### config.mk
export PLATFORM = ihp-sg13g2
export DESIGN_NAME = fetch_pc_ctrl_flat
export DESIGN_NICKNAME = d
export VERILOG_FILES = /design/src/rtl/fetch_pkg.sv /design/src/rtl/fetch_pc_ctrl_if.sv /design/src/rtl/if_id_reg.sv /design/src/rtl/fetch_pc_ctrl.sv /design/src/flat_wrapper.sv
export SDC_FILE = /design/constraint.sdc
export NUM_CORES = 1
export LEC_CHECK = 0
export BUFFER_PORTS_ARGS = -buffer_cell sg13g2_buf_2
export CAP_MARGIN = 20
export CORE_ASPECT_RATIO = 0.6
export CORE_MARGIN = 22
export CORE_UTILIZATION = 51
export DETAILED_ROUTE_END_ITERATION = 10
export GPL_ROUTABILITY_DRIVEN = 0
export HOLD_SLACK_MARGIN = 0.03
export PLACE_DENSITY = 0.78
export SLEW_MARGIN = 20
export SYNTH_ARGS = -nofsm -noshare
export SYNTH_HDL_FRONTEND = slang
export SYNTH_SLANG_ARGS = --single-unit
export TNS_END_PERCENT = 20
### constraint.sdc
create_clock -name clk -period 7.1 [get_ports clk]
set_input_delay 0.355 -clock clk [delete_from_list [all_inputs] [get_ports clk]]
set_output_delay 0.355 -clock clk [all_outputs]
set_load 0.05 [all_outputs]
### src/rtl/fetch_pkg.sv
// Shared types and constants for the fetch PC controller and its IF/ID register.
package fetch_pkg;

  localparam int unsigned XLEN    = 64;
  localparam int unsigned ILEN    = 32;
  localparam int unsigned STATE_W = 2;

  localparam logic [XLEN-1:0] DEF_RESET_PC   = XLEN'(0);
  localparam logic [ILEN-1:0] DEF_HALT_INSTR = 32'h0000_0073;
  localparam int unsigned     DEF_PC_STEP    = 4;

  typedef enum logic [STATE_W-1:0] {
    S_RUN   = 2'd0,
    S_FAULT = 2'd1,
    S_HALT  = 2'd2
  } fetch_state_e;

  typedef struct packed {
    logic [XLEN-1:0] pc;
    logic [ILEN-1:0] instr;
  } if_entry_t;

endpackage

### src/rtl/fetch_pc_ctrl_if.sv
// Fetch-memory, redirect and IF/ID signals between the PC controller and its neighbours.
interface fetch_pc_ctrl_if;
  import fetch_pkg::*;

  logic            redirect_valid;
  logic [XLEN-1:0] redirect_pc;
  logic            id_ready;
  logic [ILEN-1:0] fetch_instr;
  logic            fetch_inv_addr;
  logic [XLEN-1:0] pc;
  logic            if_valid;
  logic [XLEN-1:0] if_pc;
  logic [ILEN-1:0] if_instr;
  logic            fault;
  logic [XLEN-1:0] fault_pc;
  logic            halted;

  modport master (
    input  redirect_valid, redirect_pc, id_ready, fetch_instr, fetch_inv_addr,
    output pc, if_valid, if_pc, if_instr, fault, fault_pc, halted
  );

  modport slave (
    output redirect_valid, redirect_pc, id_ready, fetch_instr, fetch_inv_addr,
    input  pc, if_valid, if_pc, if_instr, fault, fault_pc, halted
  );

endinterface

### src/rtl/if_id_reg.sv
// IF/ID pipeline register: load from fetch, flush on redirect, drain on decode ready.
module if_id_reg
  import fetch_pkg::*;
(
  input  logic      clk,
  input  logic      reset,
  input  logic      load_i,
  input  logic      flush_i,
  input  logic      ready_i,
  input  if_entry_t entry_i,
  output logic      valid_o,
  output if_entry_t entry_o
);

  logic      valid_d, valid_q;
  if_entry_t entry_d, entry_q;

  // Flush beats a same-cycle load; otherwise a consumed entry simply drains.
  always_comb begin
    valid_d = valid_q;
    entry_d = entry_q;
    if (flush_i) begin
      valid_d = 1'b0;
    end else if (load_i) begin
      valid_d = 1'b1;
      entry_d = entry_i;
    end else if (valid_q && ready_i) begin
      valid_d = 1'b0;
    end
  end

  always_ff @(posedge clk or posedge reset) begin
    if (reset) begin
      valid_q <= 1'b0;
      entry_q <= '0;
    end else begin
      valid_q <= valid_d;
      entry_q <= entry_d;
    end
  end

  assign valid_o = valid_q;
  assign entry_o = entry_q;

endmodule

### src/rtl/fetch_pc_ctrl.sv
// Program counter, run/fault/halt control and IF/ID capture for instruction fetch.
// Optional FETCH_PERF_CNT_EN adds fetch_count/stall_count performance counters.
module fetch_pc_ctrl
  import fetch_pkg::*;
#(
  parameter logic [XLEN-1:0] RESET_PC   = DEF_RESET_PC,
  parameter logic [ILEN-1:0] HALT_INSTR = DEF_HALT_INSTR,
  parameter int unsigned     PC_STEP    = DEF_PC_STEP
) (
  input  logic                  clk,
  input  logic                  reset,
`ifdef FETCH_PERF_CNT_EN
  output logic [31:0]           fetch_count,
  output logic [31:0]           stall_count,
`endif
  fetch_pc_ctrl_if.master       bus
);

  fetch_state_e    state_d, state_q;
  logic [XLEN-1:0] pc_d, pc_q;
  logic [XLEN-1:0] fault_pc_d, fault_pc_q;
  logic            fault_q, halted_q;
  logic            load, flush, slot_free, entry_valid;
  if_entry_t       entry_in, entry_out;

  assign slot_free = !entry_valid || bus.id_ready;
  assign entry_in  = '{pc: pc_q, instr: bus.fetch_instr};

  // Redirect wins outside S_HALT; a bad address faults before any capture.
  always_comb begin
    state_d    = state_q;
    pc_d       = pc_q;
    fault_pc_d = fault_pc_q;
    load       = 1'b0;
    flush      = 1'b0;
    if (bus.redirect_valid && (state_q != S_HALT)) begin
      pc_d    = bus.redirect_pc;
      flush   = 1'b1;
      state_d = S_RUN;
    end else if (state_q == S_RUN) begin
      if (bus.fetch_inv_addr) begin
        state_d    = S_FAULT;
        fault_pc_d = pc_q;
      end else if (slot_free) begin
        load = 1'b1;
        if (bus.fetch_instr == HALT_INSTR) begin
          state_d = S_HALT;
        end else begin
          pc_d = pc_q + XLEN'(PC_STEP);
        end
      end
    end
  end

  always_ff @(posedge clk or posedge reset) begin
    if (reset) begin
      state_q    <= S_RUN;
      pc_q       <= RESET_PC;
      fault_pc_q <= XLEN'(0);
      fault_q    <= 1'b0;
      halted_q   <= 1'b0;
    end else begin
      state_q    <= state_d;
      pc_q       <= pc_d;
      fault_pc_q <= fault_pc_d;
      fault_q    <= (state_d == S_FAULT);
      halted_q   <= (state_d == S_HALT);
    end
  end

  if_id_reg u_if_id_reg (
    .clk     (clk),
    .reset   (reset),
    .load_i  (load),
    .flush_i (flush),
    .ready_i (bus.id_ready),
    .entry_i (entry_in),
    .valid_o (entry_valid),
    .entry_o (entry_out)
  );

  assign bus.pc       = pc_q;
  assign bus.if_valid = entry_valid;
  assign bus.if_pc    = entry_out.pc;
  assign bus.if_instr = entry_out.instr;
  assign bus.fault    = fault_q;
  assign bus.fault_pc = fault_pc_q;
  assign bus.halted   = halted_q;

`ifdef FETCH_PERF_CNT_EN
  logic [31:0] fetch_cnt_q, stall_cnt_q;

  // Free-running wrap counters; only reset clears them.
  always_ff @(posedge clk or posedge reset) begin
    if (reset) begin
      fetch_cnt_q <= 32'd0;
      stall_cnt_q <= 32'd0;
    end else begin
      if (load) begin
        fetch_cnt_q <= fetch_cnt_q + 32'd1;
      end
      if ((state_q == S_RUN) && !slot_free) begin
        stall_cnt_q <= stall_cnt_q + 32'd1;
      end
    end
  end

  assign fetch_count = fetch_cnt_q;
  assign stall_count = stall_cnt_q;
`endif

endmodule

### src/flat_wrapper.sv
// flat-port wrapper written by rule: the top's interface ports become plain ports
module fetch_pc_ctrl_flat import fetch_pkg::*;
#(
  parameter logic [XLEN-1:0] RESET_PC   = DEF_RESET_PC,
  parameter logic [ILEN-1:0] HALT_INSTR = DEF_HALT_INSTR,
  parameter int unsigned     PC_STEP    = DEF_PC_STEP
)
  (clk, reset, bus_redirect_valid, bus_redirect_pc, bus_id_ready, bus_fetch_instr, bus_fetch_inv_addr, bus_pc, bus_if_valid, bus_if_pc, bus_if_instr, bus_fault, bus_fault_pc, bus_halted);
  fetch_pc_ctrl_if bus_i ();
  input  logic clk;
  input  logic reset;
  input wire logic [$bits(bus_i.redirect_valid)-1:0] bus_redirect_valid;
  input wire logic [$bits(bus_i.redirect_pc)-1:0] bus_redirect_pc;
  input wire logic [$bits(bus_i.id_ready)-1:0] bus_id_ready;
  input wire logic [$bits(bus_i.fetch_instr)-1:0] bus_fetch_instr;
  input wire logic [$bits(bus_i.fetch_inv_addr)-1:0] bus_fetch_inv_addr;
  output wire logic [$bits(bus_i.pc)-1:0] bus_pc;
  output wire logic [$bits(bus_i.if_valid)-1:0] bus_if_valid;
  output wire logic [$bits(bus_i.if_pc)-1:0] bus_if_pc;
  output wire logic [$bits(bus_i.if_instr)-1:0] bus_if_instr;
  output wire logic [$bits(bus_i.fault)-1:0] bus_fault;
  output wire logic [$bits(bus_i.fault_pc)-1:0] bus_fault_pc;
  output wire logic [$bits(bus_i.halted)-1:0] bus_halted;
  assign bus_i.redirect_valid = bus_redirect_valid;
  assign bus_i.redirect_pc = bus_redirect_pc;
  assign bus_i.id_ready = bus_id_ready;
  assign bus_i.fetch_instr = bus_fetch_instr;
  assign bus_i.fetch_inv_addr = bus_fetch_inv_addr;
  assign bus_pc = bus_i.pc;
  assign bus_if_valid = bus_i.if_valid;
  assign bus_if_pc = bus_i.if_pc;
  assign bus_if_instr = bus_i.if_instr;
  assign bus_fault = bus_i.fault;
  assign bus_fault_pc = bus_i.fault_pc;
  assign bus_halted = bus_i.halted;
  fetch_pc_ctrl #(.RESET_PC(RESET_PC), .HALT_INSTR(HALT_INSTR), .PC_STEP(PC_STEP)) u_core (.clk(clk), .reset(reset), .bus(bus_i));
endmodule
==> impl_results.md, run 1 <==
* Status: finished, final reports clean
* Most frequent cells in the layout: buf_2, dfrbpq_1, mux2_1, buf_1, nand2_1
* Compound-gate portion of the synthesized area at under 10%
* XOR/XNOR Fraction of Synth Area at under 10%
* Yosys reg bits at between 200 and 250
* Finished Cell Area at between 20,000 and 25,000 um2
* Worst min path class: in2reg
* Reg clk slew, reported paths at roughly 0.02 ns
* Min-delay src: bus_redirect_pc[61]
* Hold Path Depth at 3
* CP Launch Type: register
* Setup tns final at 0 ns
* Total grt overflow at 0
* CP Class: reg2reg
* Unrepaired setup endpoints after global routing: no
* Via count at 8,206
* Hold Path End: u_core.bus.pc[61]
* Commonest non-fill, non-tap cell in the layout: buf_2
* Total GRT Usage at around a tenth
* Antenna viol nets, final at 0
* TritonCTS Buffers at 38
* CTS sink count at around 230
* Measured slew at the worst slew-check pin at 0.650 ns
* Mean Syn Cell Area at 20.6 um2
* DR pass1 iterations at 5
* R2R setup slack at about 4.6 ns
* Unique cell type count in the Yosys netlist at 32
* Clock Latency Late Sink at about 0.29 ns
* Row cnt at 39
* Critical Path AT at between 2 and 3 ns
* Drt total wl at 46.2 mm
* Worst endpoint required time at ~7.3 ns
* Vias in the first global route at about 8,700
* # IOs at ~330
* Fmax at ~0.39 GHz
* Final HPWL DP at 37.1 mm
* Die W at around 290 um
* R2r worst-path depth at 10
* PwrDens at between 150 and 200 nW/um2
* Post-CTS Setup Bufs at 0
* FF-to-FF End: u_core.u_if_id_reg.entry_o[82]
* Largest net degree at the start of global routing at 9
* Syn Nets at a little over 1,000
* Worst Path Max Fanout at 8
* Core area at roughly 37,000 um2
* YS warnings at 1
* Initial core utilization at 52.1%
* PortBufs at about 330
* Syn Inst Count at 933
* Area grow syn2layout at 23.4%
* Slew margin rel. at 74.1%
* Worst setup EP type: register
* Final Hold Viols at 0
* TAP cells at 0
* Nets at around 1,400
* Vias/cell at around 6.2
* Final worst path period share at 35.8%
* R2r startpoint: u_core.state_q[1]
* Starting DRT DRC Count at 401
* Final setup viols at 0
* Worst VDD drop at roughly 2.0 mV
* Max-Cap Viols at 0
* Fin crit period at between 2 and 3 ns
* Mux contribution to synthesized area at between 10% and 20%
* Max clock buf depth at 3
* Skew final at approximately 0.0079 ns
* CTS tree: done
* Syn Std Cell Area at 19,200 um2
* Leakage at between 1000 and 1500 nW
* Global-route wire length before repair at 67.1 mm
* # DRC at 0
* Die area at around 57,000 um2
* Post-DP Area at around 22,000 um2
* Antenna Cells at 0
* Pins over their fanout limit at 0
* CTS resizes at 0
* H-Tree Depth at 3
* Root Buffer: buf_8
* Die height at 194 um
* Register area share after synthesis at approximately three fifths
* WL per Instance at roughly 35 um
* Simple-Gate Fraction of Synth Area at between 10% and 20%
* Layout cell share with drive strength beyond 1 at between 20% and 30%
* Pins Over Slew Limit at 0
* Antenna violations before repair at 0
* Cts hold-fix bufs at 0
* Largest family of logic cells by synthesized area: simple AND/OR/NAND/NOR gates
[synthesized netlist by cell type]
master	instances	share of area (%)
buf_2	12	0.57
nor3_2	2	0.17
or2_1	4	0.19
nor3_1	31	1.5
buf_8	15	1.8
mux2_1	142	13
or3_1	3	0.20
xnor2_1	36	2.7
mux2_2	3	0.31
and3_1	5	0.33
nand2_1	99	3.7
dfrbpq_1	229	58
nor2b_1	4	0.19
buf_4	4	0.30
a21o_1	7	0.46
and2_1	16	0.76
nand4_1	30	1.7
nand2b_1	2	0.094
nand3_1	53	2.5
nor4_1	29	1.6
o21ai_1	66	3.1
or2_2	1	0.057
inv_1	25	0.71
nor2_2	1	0.057
a21oi_1	9	0.43
nor4_2	3	0.34
or4_1	6	0.45
nand2_2	1	0.057
nand3b_1	3	0.20
buf_1	61	2.3
nor2_1	25	0.94
a22oi_1	6	0.34
[stage by stage]
| stage | power [mW] | util, % | hold slack (ns) | cells | setup slack (ns) |
|---|---|---|---|---|---|
| after floorplan | 2.89 | - | 0.289 | 933 | 2.66 |
| after detailed placement | 3.19 | 59.7 | 0.278 | 1279 | 4.30 |
| final | 4.30 | 64.3 | 0.228 | 1321 | 4.56 |
| after global routing | 4.43 | 64.3 | 0.202 | 1321 | 4.32 |
| after CTS | 4.32 | 64.3 | 0.206 | 1321 | 4.53 |
| after global placement | 3.17 | 59.7 | 0.273 | 1279 | 4.41 |
[state kept, by name (all words and copies together), names as in the netlist]
signal / flops
u_core.u_if_id_reg.entry_o: 96
u_core.bus.fault_pc: 64
u_core.bus.pc: 64
u_core.state_q: 2
u_core.bus.fault: 1
u_core.bus.halted: 1
u_core.u_if_id_reg.valid_o: 1
[critical path, stage by stage (launching register included)]
cell,delay (ns)
dfrbpq_1,0.19
or3_1,0.18
or2_1,0.18
nor2_1,0.24
buf_1,0.24
buf_1,0.26
buf_1,0.24
buf_1,0.22
buf_1,0.22
buf_1,0.24
mux2_1,0.21
[kinds of logic (layout without fill, tap and decap cells)]
logic type,count (synthesis),count (layout)
and+or+nand+nor,318,318
xor gates and xnor gates,36,36
DFF,229,229
muxes,145,145
buffers and inverters,117,505
AOI/OAI and AO/OA,88,88
[report_power, final]
group | switching [mW] | internal [mW]
Clock | 0.378 | 0.756
Combinational | 0.658 | 0.306
Sequential | 0.124 | 2.08
[layer usage]
layer   track usage, %  routed length [um]
Metal2            24.8               23700
Metal3            17.2               21400
Metal5               0                   0
Metal4           0.179                1040
[final cells by class]
class	instances	area, um2
Timing Repair Buffer	438	3770
Fill cell	1713	13200
Sequential cell	229	11200
Inverter	25	136
Clock buffer	42	1690
Multi-Input combinational cell	587	6890
[how the worst max path moves through the flow]
stage,startpoint,end,slack (ns),depth (start not counted)
after floorplan,reset,u_core.bus.fault,2.66,1
after global placement,bus_fetch_inv_addr,u_core.u_if_id_reg.entry_o[80],4.41,11
after detailed placement,bus_fetch_inv_addr,u_core.u_if_id_reg.entry_o[82],4.30,11
after CTS,u_core.state_q[1],u_core.u_if_id_reg.entry_o[82],4.53,10
after global routing,u_core.state_q[1],u_core.u_if_id_reg.entry_o[82],4.32,10
final,u_core.state_q[1],u_core.u_if_id_reg.entry_o[82],4.56,10
No activity file was read; power rests on OpenSTA's default activity.
==> run 2: changes to the inputs <==
--- a/config.mk
+++ b/config.mk
@@ -5,6 +5,7 @@
 export SDC_FILE = /design/constraint.sdc
 export NUM_CORES = 1
 export LEC_CHECK = 0
+export ABC_AREA = 1
 export BUFFER_PORTS_ARGS = -buffer_cell sg13g2_buf_2
 export CAP_MARGIN = 20
 export CORE_ASPECT_RATIO = 0.6
==> constraint.sdc (replaced) <==
create_clock -name clk -period 2.6 [get_ports clk]
set_input_delay 0.13 -clock clk [delete_from_list [all_inputs] [get_ports clk]]
set_output_delay 0.13 -clock clk [all_outputs]
set_load 0.05 [all_outputs]
==> impl_results.md, run 2 <==
* Status: finished, final reports clean (unchanged)
* Yosys top cell area share at 59.9% (was 58.4%)
* Yosys top cell by area: dfrbpq_1 (unchanged)
* Syn Inst Count at 1,097 (was 933)
* Internal at 8.47 mW (was 3.14 mW)
* Pins Over Slew Limit at 0 (unchanged)
* Finished Layout Cells at 1,561 (was 1,321)
* CP Class: in2reg (was reg2reg)
* TritonCTS Buffers at 38 (unchanged)
* Gate power share at 22.9% (was 22.4%)
* Sequential fraction of design power at 50.7% (was 51.2%)
* Via count at 9,529 (was 8,206)
* Row cnt at 39 (unchanged)
* Max clock buf depth at 3 (unchanged)
* DR pass1 iterations at 5 (unchanged)
* Metal2 wire length at 24.8 mm (was 23.7 mm)
* Worst VDD drop at 8.30 mV (was 2.03 mV)
* Worst min path class: in2reg (unchanged)
* Unique cell type count in the Yosys netlist at 32 (unchanged)
* Total grt overflow at 0 (unchanged)
* CTS tree: done (unchanged)
* Die W at 291 um (was 295 um)
* Worst setup EP type: register (unchanged)
* Skew final at 0.0120 ns (was 0.00786 ns)
* Starting DRT DRC Count at 554 (was 401)
* Hold slack at 0.0548 ns (was 0.228 ns)
* PortBufs at 327 (unchanged)
* Layout cell share with drive strength beyond 1 at 26.4% (was 28.8%)
* Global-route wire length before repair at 73.5 mm (was 67.1 mm)
* Measured slew at the worst slew-check pin at 0.449 ns (was 0.650 ns)
* Fin crit period at between 2 and 2.5 ns
* Vias in the first global route at 9,807 (was 8,664)
* Antenna viol nets, final at 0 (unchanged)
* Reg clk slew, reported paths at 0.02 ns (about the same)
* DR WL Metal3 at 24.0 mm (was 21.4 mm)
* Critical Path AT at 2.44 ns (was 2.71 ns)
* WL per Instance at 32.2 um (was 35.0 um)
* CTS resizes at 0 (unchanged)
* Initial core utilization at 51.4% (was 52.1%)
* Final HPWL DP at 40.1 mm (was 37.1 mm)
* Clock Latency Late Sink at 0.29 ns (about the same)
* YS warnings at 1 (unchanged)
* Worst Path Max Fanout at 8 (unchanged)
* # IOs at 328 (unchanged)
* Most frequent cells in the layout: buf_2, dfrbpq_1, nand2_1, o21ai_1, buf_1 (was buf_2, dfrbpq_1, mux2_1, buf_1, nand2_1)
* Placed Instances at 1,488 (was 1,279)
* Multi-input gate area at 6430 um2 (was 6890 um2)
* Most numerous cell in the Yosys netlist: dfrbpq_1 (unchanged)
* Final worst path period share at 87.5%
* TAP cells at 0 (unchanged)
* Sw Share at 28.1% (was 27.0%)
* Finished Cell Area at 24,300 um2 (was 23,700 um2)
* Total GRT Usage at 11.4% (was 10.3%)
* Yosys reg bits at 229 (unchanged)
* Synth top cells by count: dfrbpq_1, nand2_1, o21ai_1, inv_1, buf_1 (was dfrbpq_1, mux2_1, nand2_1, o21ai_1, buf_1)
* Largest net degree at the start of global routing at 9 (unchanged)
* Final Hold Viols at 0 (unchanged)
* Nets at 1,660 (was 1,420)
* Root Buffer: buf_8 (unchanged)
* Die height at 192 um (was 194 um)
* Vias/cell at 6.10 (was 6.21)
* Metal4 Routed Length at 1.43 mm (was 1.04 mm)
* NetSw at 3.31 mW (was 1.16 mW)
* Max reg flops at 96 (unchanged)
* Max-Cap Viols at 0 (unchanged)
* H-Tree Depth at 3 (unchanged)
* Post-DP Area at 22,100 um2 (was 22,000 um2)
* # DRC at 0 (unchanged)
* Antenna Cells at 0 (unchanged)
* Synth area leaders: dfrbpq_1, o21ai_1, nand2_1, inv_1, mux2_1 (was dfrbpq_1, mux2_1, nand2_1, o21ai_1, xnor2_1)
* Register area share after synthesis at 59.9% (was 58.4%)
* Pins over their fanout limit at 0 (unchanged)
* Antenna violations before repair at 0 (unchanged)
* Commonest non-fill, non-tap cell in the layout: buf_2 (unchanged)
* Syn Std Cell Area at 18,700 um2 (was 19,200 um2)
* Mean Syn Cell Area at 17.1 um2 (was 20.6 um2)
* Worst endpoint required time at 2.76 ns (was 7.27 ns)
* Final setup viols at 0 (unchanged)
* CP Launch Type: primary input (was register)
* Area grow syn2layout at 30.0% (was 23.4%)
* FF/Latch Area at 11,200 um2 (unchanged)
* Drt total wl at 50.3 mm (was 46.2 mm)
* Prevailing post-synth register cell: dfrbpq_1 (unchanged)
* Fill count at 1,717 (was 1,713)
* Clock share of power at 26.4% (about the same)
* Leakage at 947 nW (was 1010 nW)
* Syn Nets at 1,198 (was 1,034)
* Die area at 56,100 um2 (was 57,200 um2)
* Unrepaired setup endpoints after global routing: no (unchanged)
* Core area at 36,400 um2 (was 36,900 um2)
* CTS sink count at 229 (unchanged)
* Slew margin rel. at 82.1% (was 74.1%)
* Fmax at ~0.44 GHz
* PwrDens at 484 nW/um2 (was 182 nW/um2)
* Setup tns final at 0 ns (unchanged)
## run 2: cell types whose count changed in the layout (fill, tap and decap cells not counted), moves of 14 or more
cell,change
nand4_1,-19
a21oi_1,+25
nand2_1,+123
dlygate4sd3_1,+31
and2_1,-14
mux2_1,-117
inv_1,+76
xnor2_1,-28
nor4_1,-15
nand3_1,-19
o21ai_1,+153
## run 2: worst max-delay path, cell delays in order
cell	delay, ns
dlygate4sd3_1	0.36
buf_2	0.08
nor4_1	0.22
nand4_1	0.21
nor2_1	0.19
nor2b_1	0.19
nor2_1	0.29
inv_1	0.26
buf_1	0.18
buf_1	0.15
o21ai_1	0.07
o21ai_1	0.08
## run 2: logic make-up after synthesis
group / after synthesis / synth area share, %
AO/OA/AOI/OAI: 287 / 14.4
XOR/XNOR: 8 / 0.620
buffers and inverters: 169 / 5.76
flip-flops: 229 / 59.9
multiplexers: 25 / 2.42
AND/OR/NAND/NOR: 379 / 16.8
## run 2: through the flow
stage	power [mW]	worst slack, ns	util, %
final	11.8	0.324	66.8
after global routing	12.1	0.0800	66.8
after CTS	11.8	0.277	66.7
after detailed placement	8.67	0.298	60.7
after global placement	8.62	0.444	60.7
after floorplan	7.71	0.299	-
## run 2: power groups by stage
stage	clock, mW	combinational, mW	sequential (mW)
2_1_floorplan	0	0.589	7.13
6_report	3.11	2.70	5.97
5_1_grt	3.24	2.86	6.03
4_1_cts	3.11	2.71	5.97
3_3_place_gp	0	2.64	5.98
3_5_place_dp	0	2.67	5.99
## run 2: final cells by class
type / count / area share [%]
Inverter: 109 / 2.53
Timing Repair Buffer: 482 / 18.0
Clock buffer: 42 / 6.94
Multi-Input combinational cell: 699 / 26.4
Sequential cell: 229 / 46.1
## run 2: metal layers
metal	up-vias	track usage [%]	part of all wire [%]
Metal5	-	0	0.10
Metal2	4516	26.8	49
Metal3	223	19.6	48
Metal1	4786	-	-
Metal4	4	0.142	2.8
## run 2: path summary, 6_finish.rpt
path,from,to,slack [ns],cells after the start
setup / recovery,bus_fetch_instr[11],u_core.bus.pc[38],0.32,12
hold / removal,bus_redirect_pc[24],u_core.bus.pc[24],0.05,3
setup reg to reg,u_core.bus.pc[3],u_core.bus.pc[61],0.36,13
hold reg to reg,u_core.u_if_id_reg.entry_o[66],u_core.u_if_id_reg.entry_o[66],0.28,2
max in group asynchronous,reset,u_core.bus.pc[55],1.60,5
min in group asynchronous,reset,u_core.bus.fault_pc[58],0.13,2
## run 2: what timing repair did
item,4_1_cts,5_1_grt
setup buffers,0,0
hold buffers,30,1
endpoints found under the hold margin,30,1
==> run 3: changes to the inputs <==
--- a/config.mk
+++ b/config.mk
@@ -12,11 +12,11 @@
 export CORE_MARGIN = 22
 export CORE_UTILIZATION = 51
 export DETAILED_ROUTE_END_ITERATION = 10
-export GPL_ROUTABILITY_DRIVEN = 0
 export HOLD_SLACK_MARGIN = 0.03
-export PLACE_DENSITY = 0.78
+export PLACE_DENSITY = 0.77
 export SLEW_MARGIN = 20
 export SYNTH_ARGS = -nofsm -noshare
 export SYNTH_HDL_FRONTEND = slang
+export SYNTH_HIERARCHICAL = 1
 export SYNTH_SLANG_ARGS = --single-unit
 export TNS_END_PERCENT = 20
==> impl_results.md, run 3 <==
* CP Launch Type: register (was primary input)
* Worst min path class: in2reg (unchanged)
* Measured slew at the worst slew-check pin at 0.546 ns (was 0.449 ns)
* Final HPWL DP at 42.3 mm (was 40.1 mm)
* Critical path origin: u_core/bus.pc[2] (was bus_fetch_instr[11])
* Synth area leaders: dfrbpq_1, nand2_1, nand3_1, o21ai_1, inv_1 (was dfrbpq_1, o21ai_1, nand2_1, inv_1, mux2_1)
* DR pass1 iterations at 5 (unchanged)
* Yosys top cell by area: dfrbpq_1 (unchanged)
* Drt total wl at 53.8 mm (was 50.3 mm)
* Syn Nets at 1,316 (was 1,198)
* Pins over their fanout limit at 0 (unchanged)
* WL per Instance at 31.6 um (was 32.2 um)
* Total GRT Usage at 11.7% (was 11.4%)
* Most frequent cells in the layout: nand2_1, buf_2, dfrbpq_1, nand3_1, buf_1 (was buf_2, dfrbpq_1, nand2_1, o21ai_1, buf_1)
* H-Tree Depth at 3 (unchanged)
* Final Core Density at 68.1% (was 66.8%)
* Status: finished, final reports clean (unchanged)
* Hold slack at 0.0526 ns (was 0.0548 ns)
* Worst setup EP type: register (unchanged)
* Die W at 297 um (was 291 um)
* Reg clk slew, reported paths at 0.03 ns (was 0.02 ns)
* Starting DRT DRC Count at 643 (was 554)
* Die area at 58,000 um2 (was 56,100 um2)
* Nets at 1,802 (was 1,660)
* YS warnings at 5 (was 1)
* Largest net degree at the start of global routing at 9 (unchanged)
* Critical Path AT at 2.55 ns (was 2.44 ns)
* Global-route wire length before repair at 78.7 mm (was 73.5 mm)
* Unique cell type count in the Yosys netlist at 31 (was 32)
* Row cnt at 39 (unchanged)
* Register area share after synthesis at 57.4% (was 59.9%)
* Worst Path Max Fanout at 6 (was 8)
* Yosys top cell area share at 57.4% (was 59.9%)
* Mean Syn Cell Area at 16.1 um2 (was 17.1 um2)
* Fmax at 0.418 GHz (was 0.439 GHz)
* Total grt overflow at 0 (unchanged)
* Initial core utilization at 52.5% (was 51.4%)
* Fin crit period at 2.39 ns (was 2.28 ns)
* Area grow syn2layout at 29.7% (was 30.0%)
* Pins Over Slew Limit at 0 (unchanged)
* Antenna viol nets, final at 0 (unchanged)
* TAP cells at 0 (unchanged)
* Final worst path period share at 92.0% (was 87.5%)
* Die height at 196 um (was 192 um)
* Commonest non-fill, non-tap cell in the layout: nand2_1 (was buf_2)
* Max reg flops at 96 (unchanged)
* Post-DP Area at 22,800 um2 (was 22,100 um2)
* TritonCTS Buffers at 38 (unchanged)
* Final setup viols at 0 (unchanged)
* # DRC at 0 (unchanged)
* Antenna Cells at 0 (unchanged)
* Skew final at 0.0108 ns (was 0.0120 ns)
* # IOs at 328 (unchanged)
* Core area at 37,200 um2 (was 36,400 um2)
* CP Class: reg2reg (was in2reg)
* Worst VDD drop at 22.8 mV (was 8.30 mV)
* CTS tree: done (unchanged)
* PortBufs at 327 (unchanged)
* CTS sink count at 229 (unchanged)
* Syn Inst Count at 1,215 (was 1,097)
* Synth top cells by count: nand2_1, dfrbpq_1, nand3_1, inv_1, o21ai_1 (was dfrbpq_1, nand2_1, o21ai_1, inv_1, buf_1)
* Yosys reg bits at 229 (unchanged)
* Layout cell share with drive strength beyond 1 at 25.6% (was 26.4%)
* Prevailing post-synth register cell: dfrbpq_1 (unchanged)
* Max-Cap Viols at 0 (unchanged)
* Leakage at 927 nW (was 947 nW)
* Unrepaired setup endpoints after global routing: yes (was no)
* Root Buffer: buf_8 (unchanged)
* Finished Cell Area at 25,300 um2 (was 24,300 um2)
* Worst endpoint required time at 2.76 ns (about the same)
* GPL Wtd Cong at 0.596
* PwrDens at 474 nW/um2 (was 484 nW/um2)
* Clock Latency Late Sink at 0.29 ns (about the same)
* R2r startpoint: u_core/bus.pc[2] (was u_core.bus.pc[3])
* Via count at 10,300 (was 9,529)
* Vias in the first global route at 10,500 (was 9,807)
* Vias/cell at 6.08 (was 6.10)
* Syn Std Cell Area at 19,500 um2 (was 18,700 um2)
* Most numerous cell in the Yosys netlist: nand2_1 (was dfrbpq_1)
* Final Hold Viols at 0 (unchanged)
* Tot Pwr at 12.0 mW (was 11.8 mW)
* Min-delay src: bus_redirect_pc[9] (was bus_redirect_pc[24])
* Antenna violations before repair at 0 (unchanged)
* Slew margin rel. at 78.2% (was 82.1%)
* Max clock buf depth at 3 (unchanged)
[run 3: cell count changes after synthesis, sizes merged, moves of 4 or more]
cell   previous run  this run
nand2           232       386
mux2             25         6
a21oi            34        38
nor2             38        45
o21ai           219        97
inv             109       103
nor3             26        18
nor4             15        10
a22oi            19        15
nor2b            10         5
nand3            34       147
buf              60        70
[run 3: area by class of cell]
cell class / count / area, um2
clock buffers: 42 / 1690
fillers: 1782 / 11900
flip-flops and latches: 229 / 11200
multi-input cells: 813 / 7060
inverters: 103 / 581
repair buffers: 516 / 4800
[run 3: repair_timing]
action	in CTS	in global routing
hold buffers	48	0
gates resized for setup	0	4
endpoints found under the hold margin	48	0
endpoints found under the setup margin	0	18
setup buffers	0	3
[run 3: per-stage QoR]
step	instances	setup WS, ns	TNS [ns]
floorplan	1215	0.00641	0
global placement	1610	0.123	0
detailed placement	1610	0.0536	0
CTS	1700	0.0343	0
global route	1703	-0.0307	-0.114
finish	1703	0.208	0
[run 3: path summary, 6_finish.rpt]
check,to,cells after the start,slack [ns]
worst min-delay path,u_core/bus.pc[9],3,0.05
worst max register to register,u_core/bus.pc[58],16,0.21
max in group asynchronous,u_core/bus.fault_pc[43],5,1.56
min in group asynchronous,u_core/u_if_id_reg/entry_o[35],2,0.25
worst min register to register,u_core/u_if_id_reg/entry_o[24],2,0.28
worst max-delay path,u_core/bus.pc[58],16,0.21
[run 3: logic make-up after synthesis]
family          synth area share (%)
xor+xnor                       0.594
compound gates                  7.93
buf+inv                         6.52
simple gates                    27.0
flops                           57.4
mux                            0.567
[run 3: where the power goes]
part	total (mW)	switching (mW)	internal (mW)
logic	2.81	2.04	0.767
clock network	3.13	1.06	2.07
registers	6.08	0.351	5.73
[run 3: per-layer routing]
layer	routed length, um	GRT usage [%]	vias to the layer above
Metal4	1660	0.163	2
Metal1	-	-	5139
Metal5	2	0	-
Metal3	24900	19.6	284
Metal2	27300	27.8	4923
[run 3: critical path, cell delays in order, from the launching register on]
cell	delay [ns]
dfrbpq_1	0.24
nand2_2	0.09
nor3_2	0.12
nand4_1	0.17
nor3_2	0.14
nand4_1	0.14
buf_2	0.12
nor3_2	0.15
nand4_1	0.18
nor3_2	0.16
nand3_1	0.17
buf_4	0.14
nor2_1	0.11
nand3_1	0.13
nand2_1	0.05
nand3_1	0.08
nand3_1	0.06
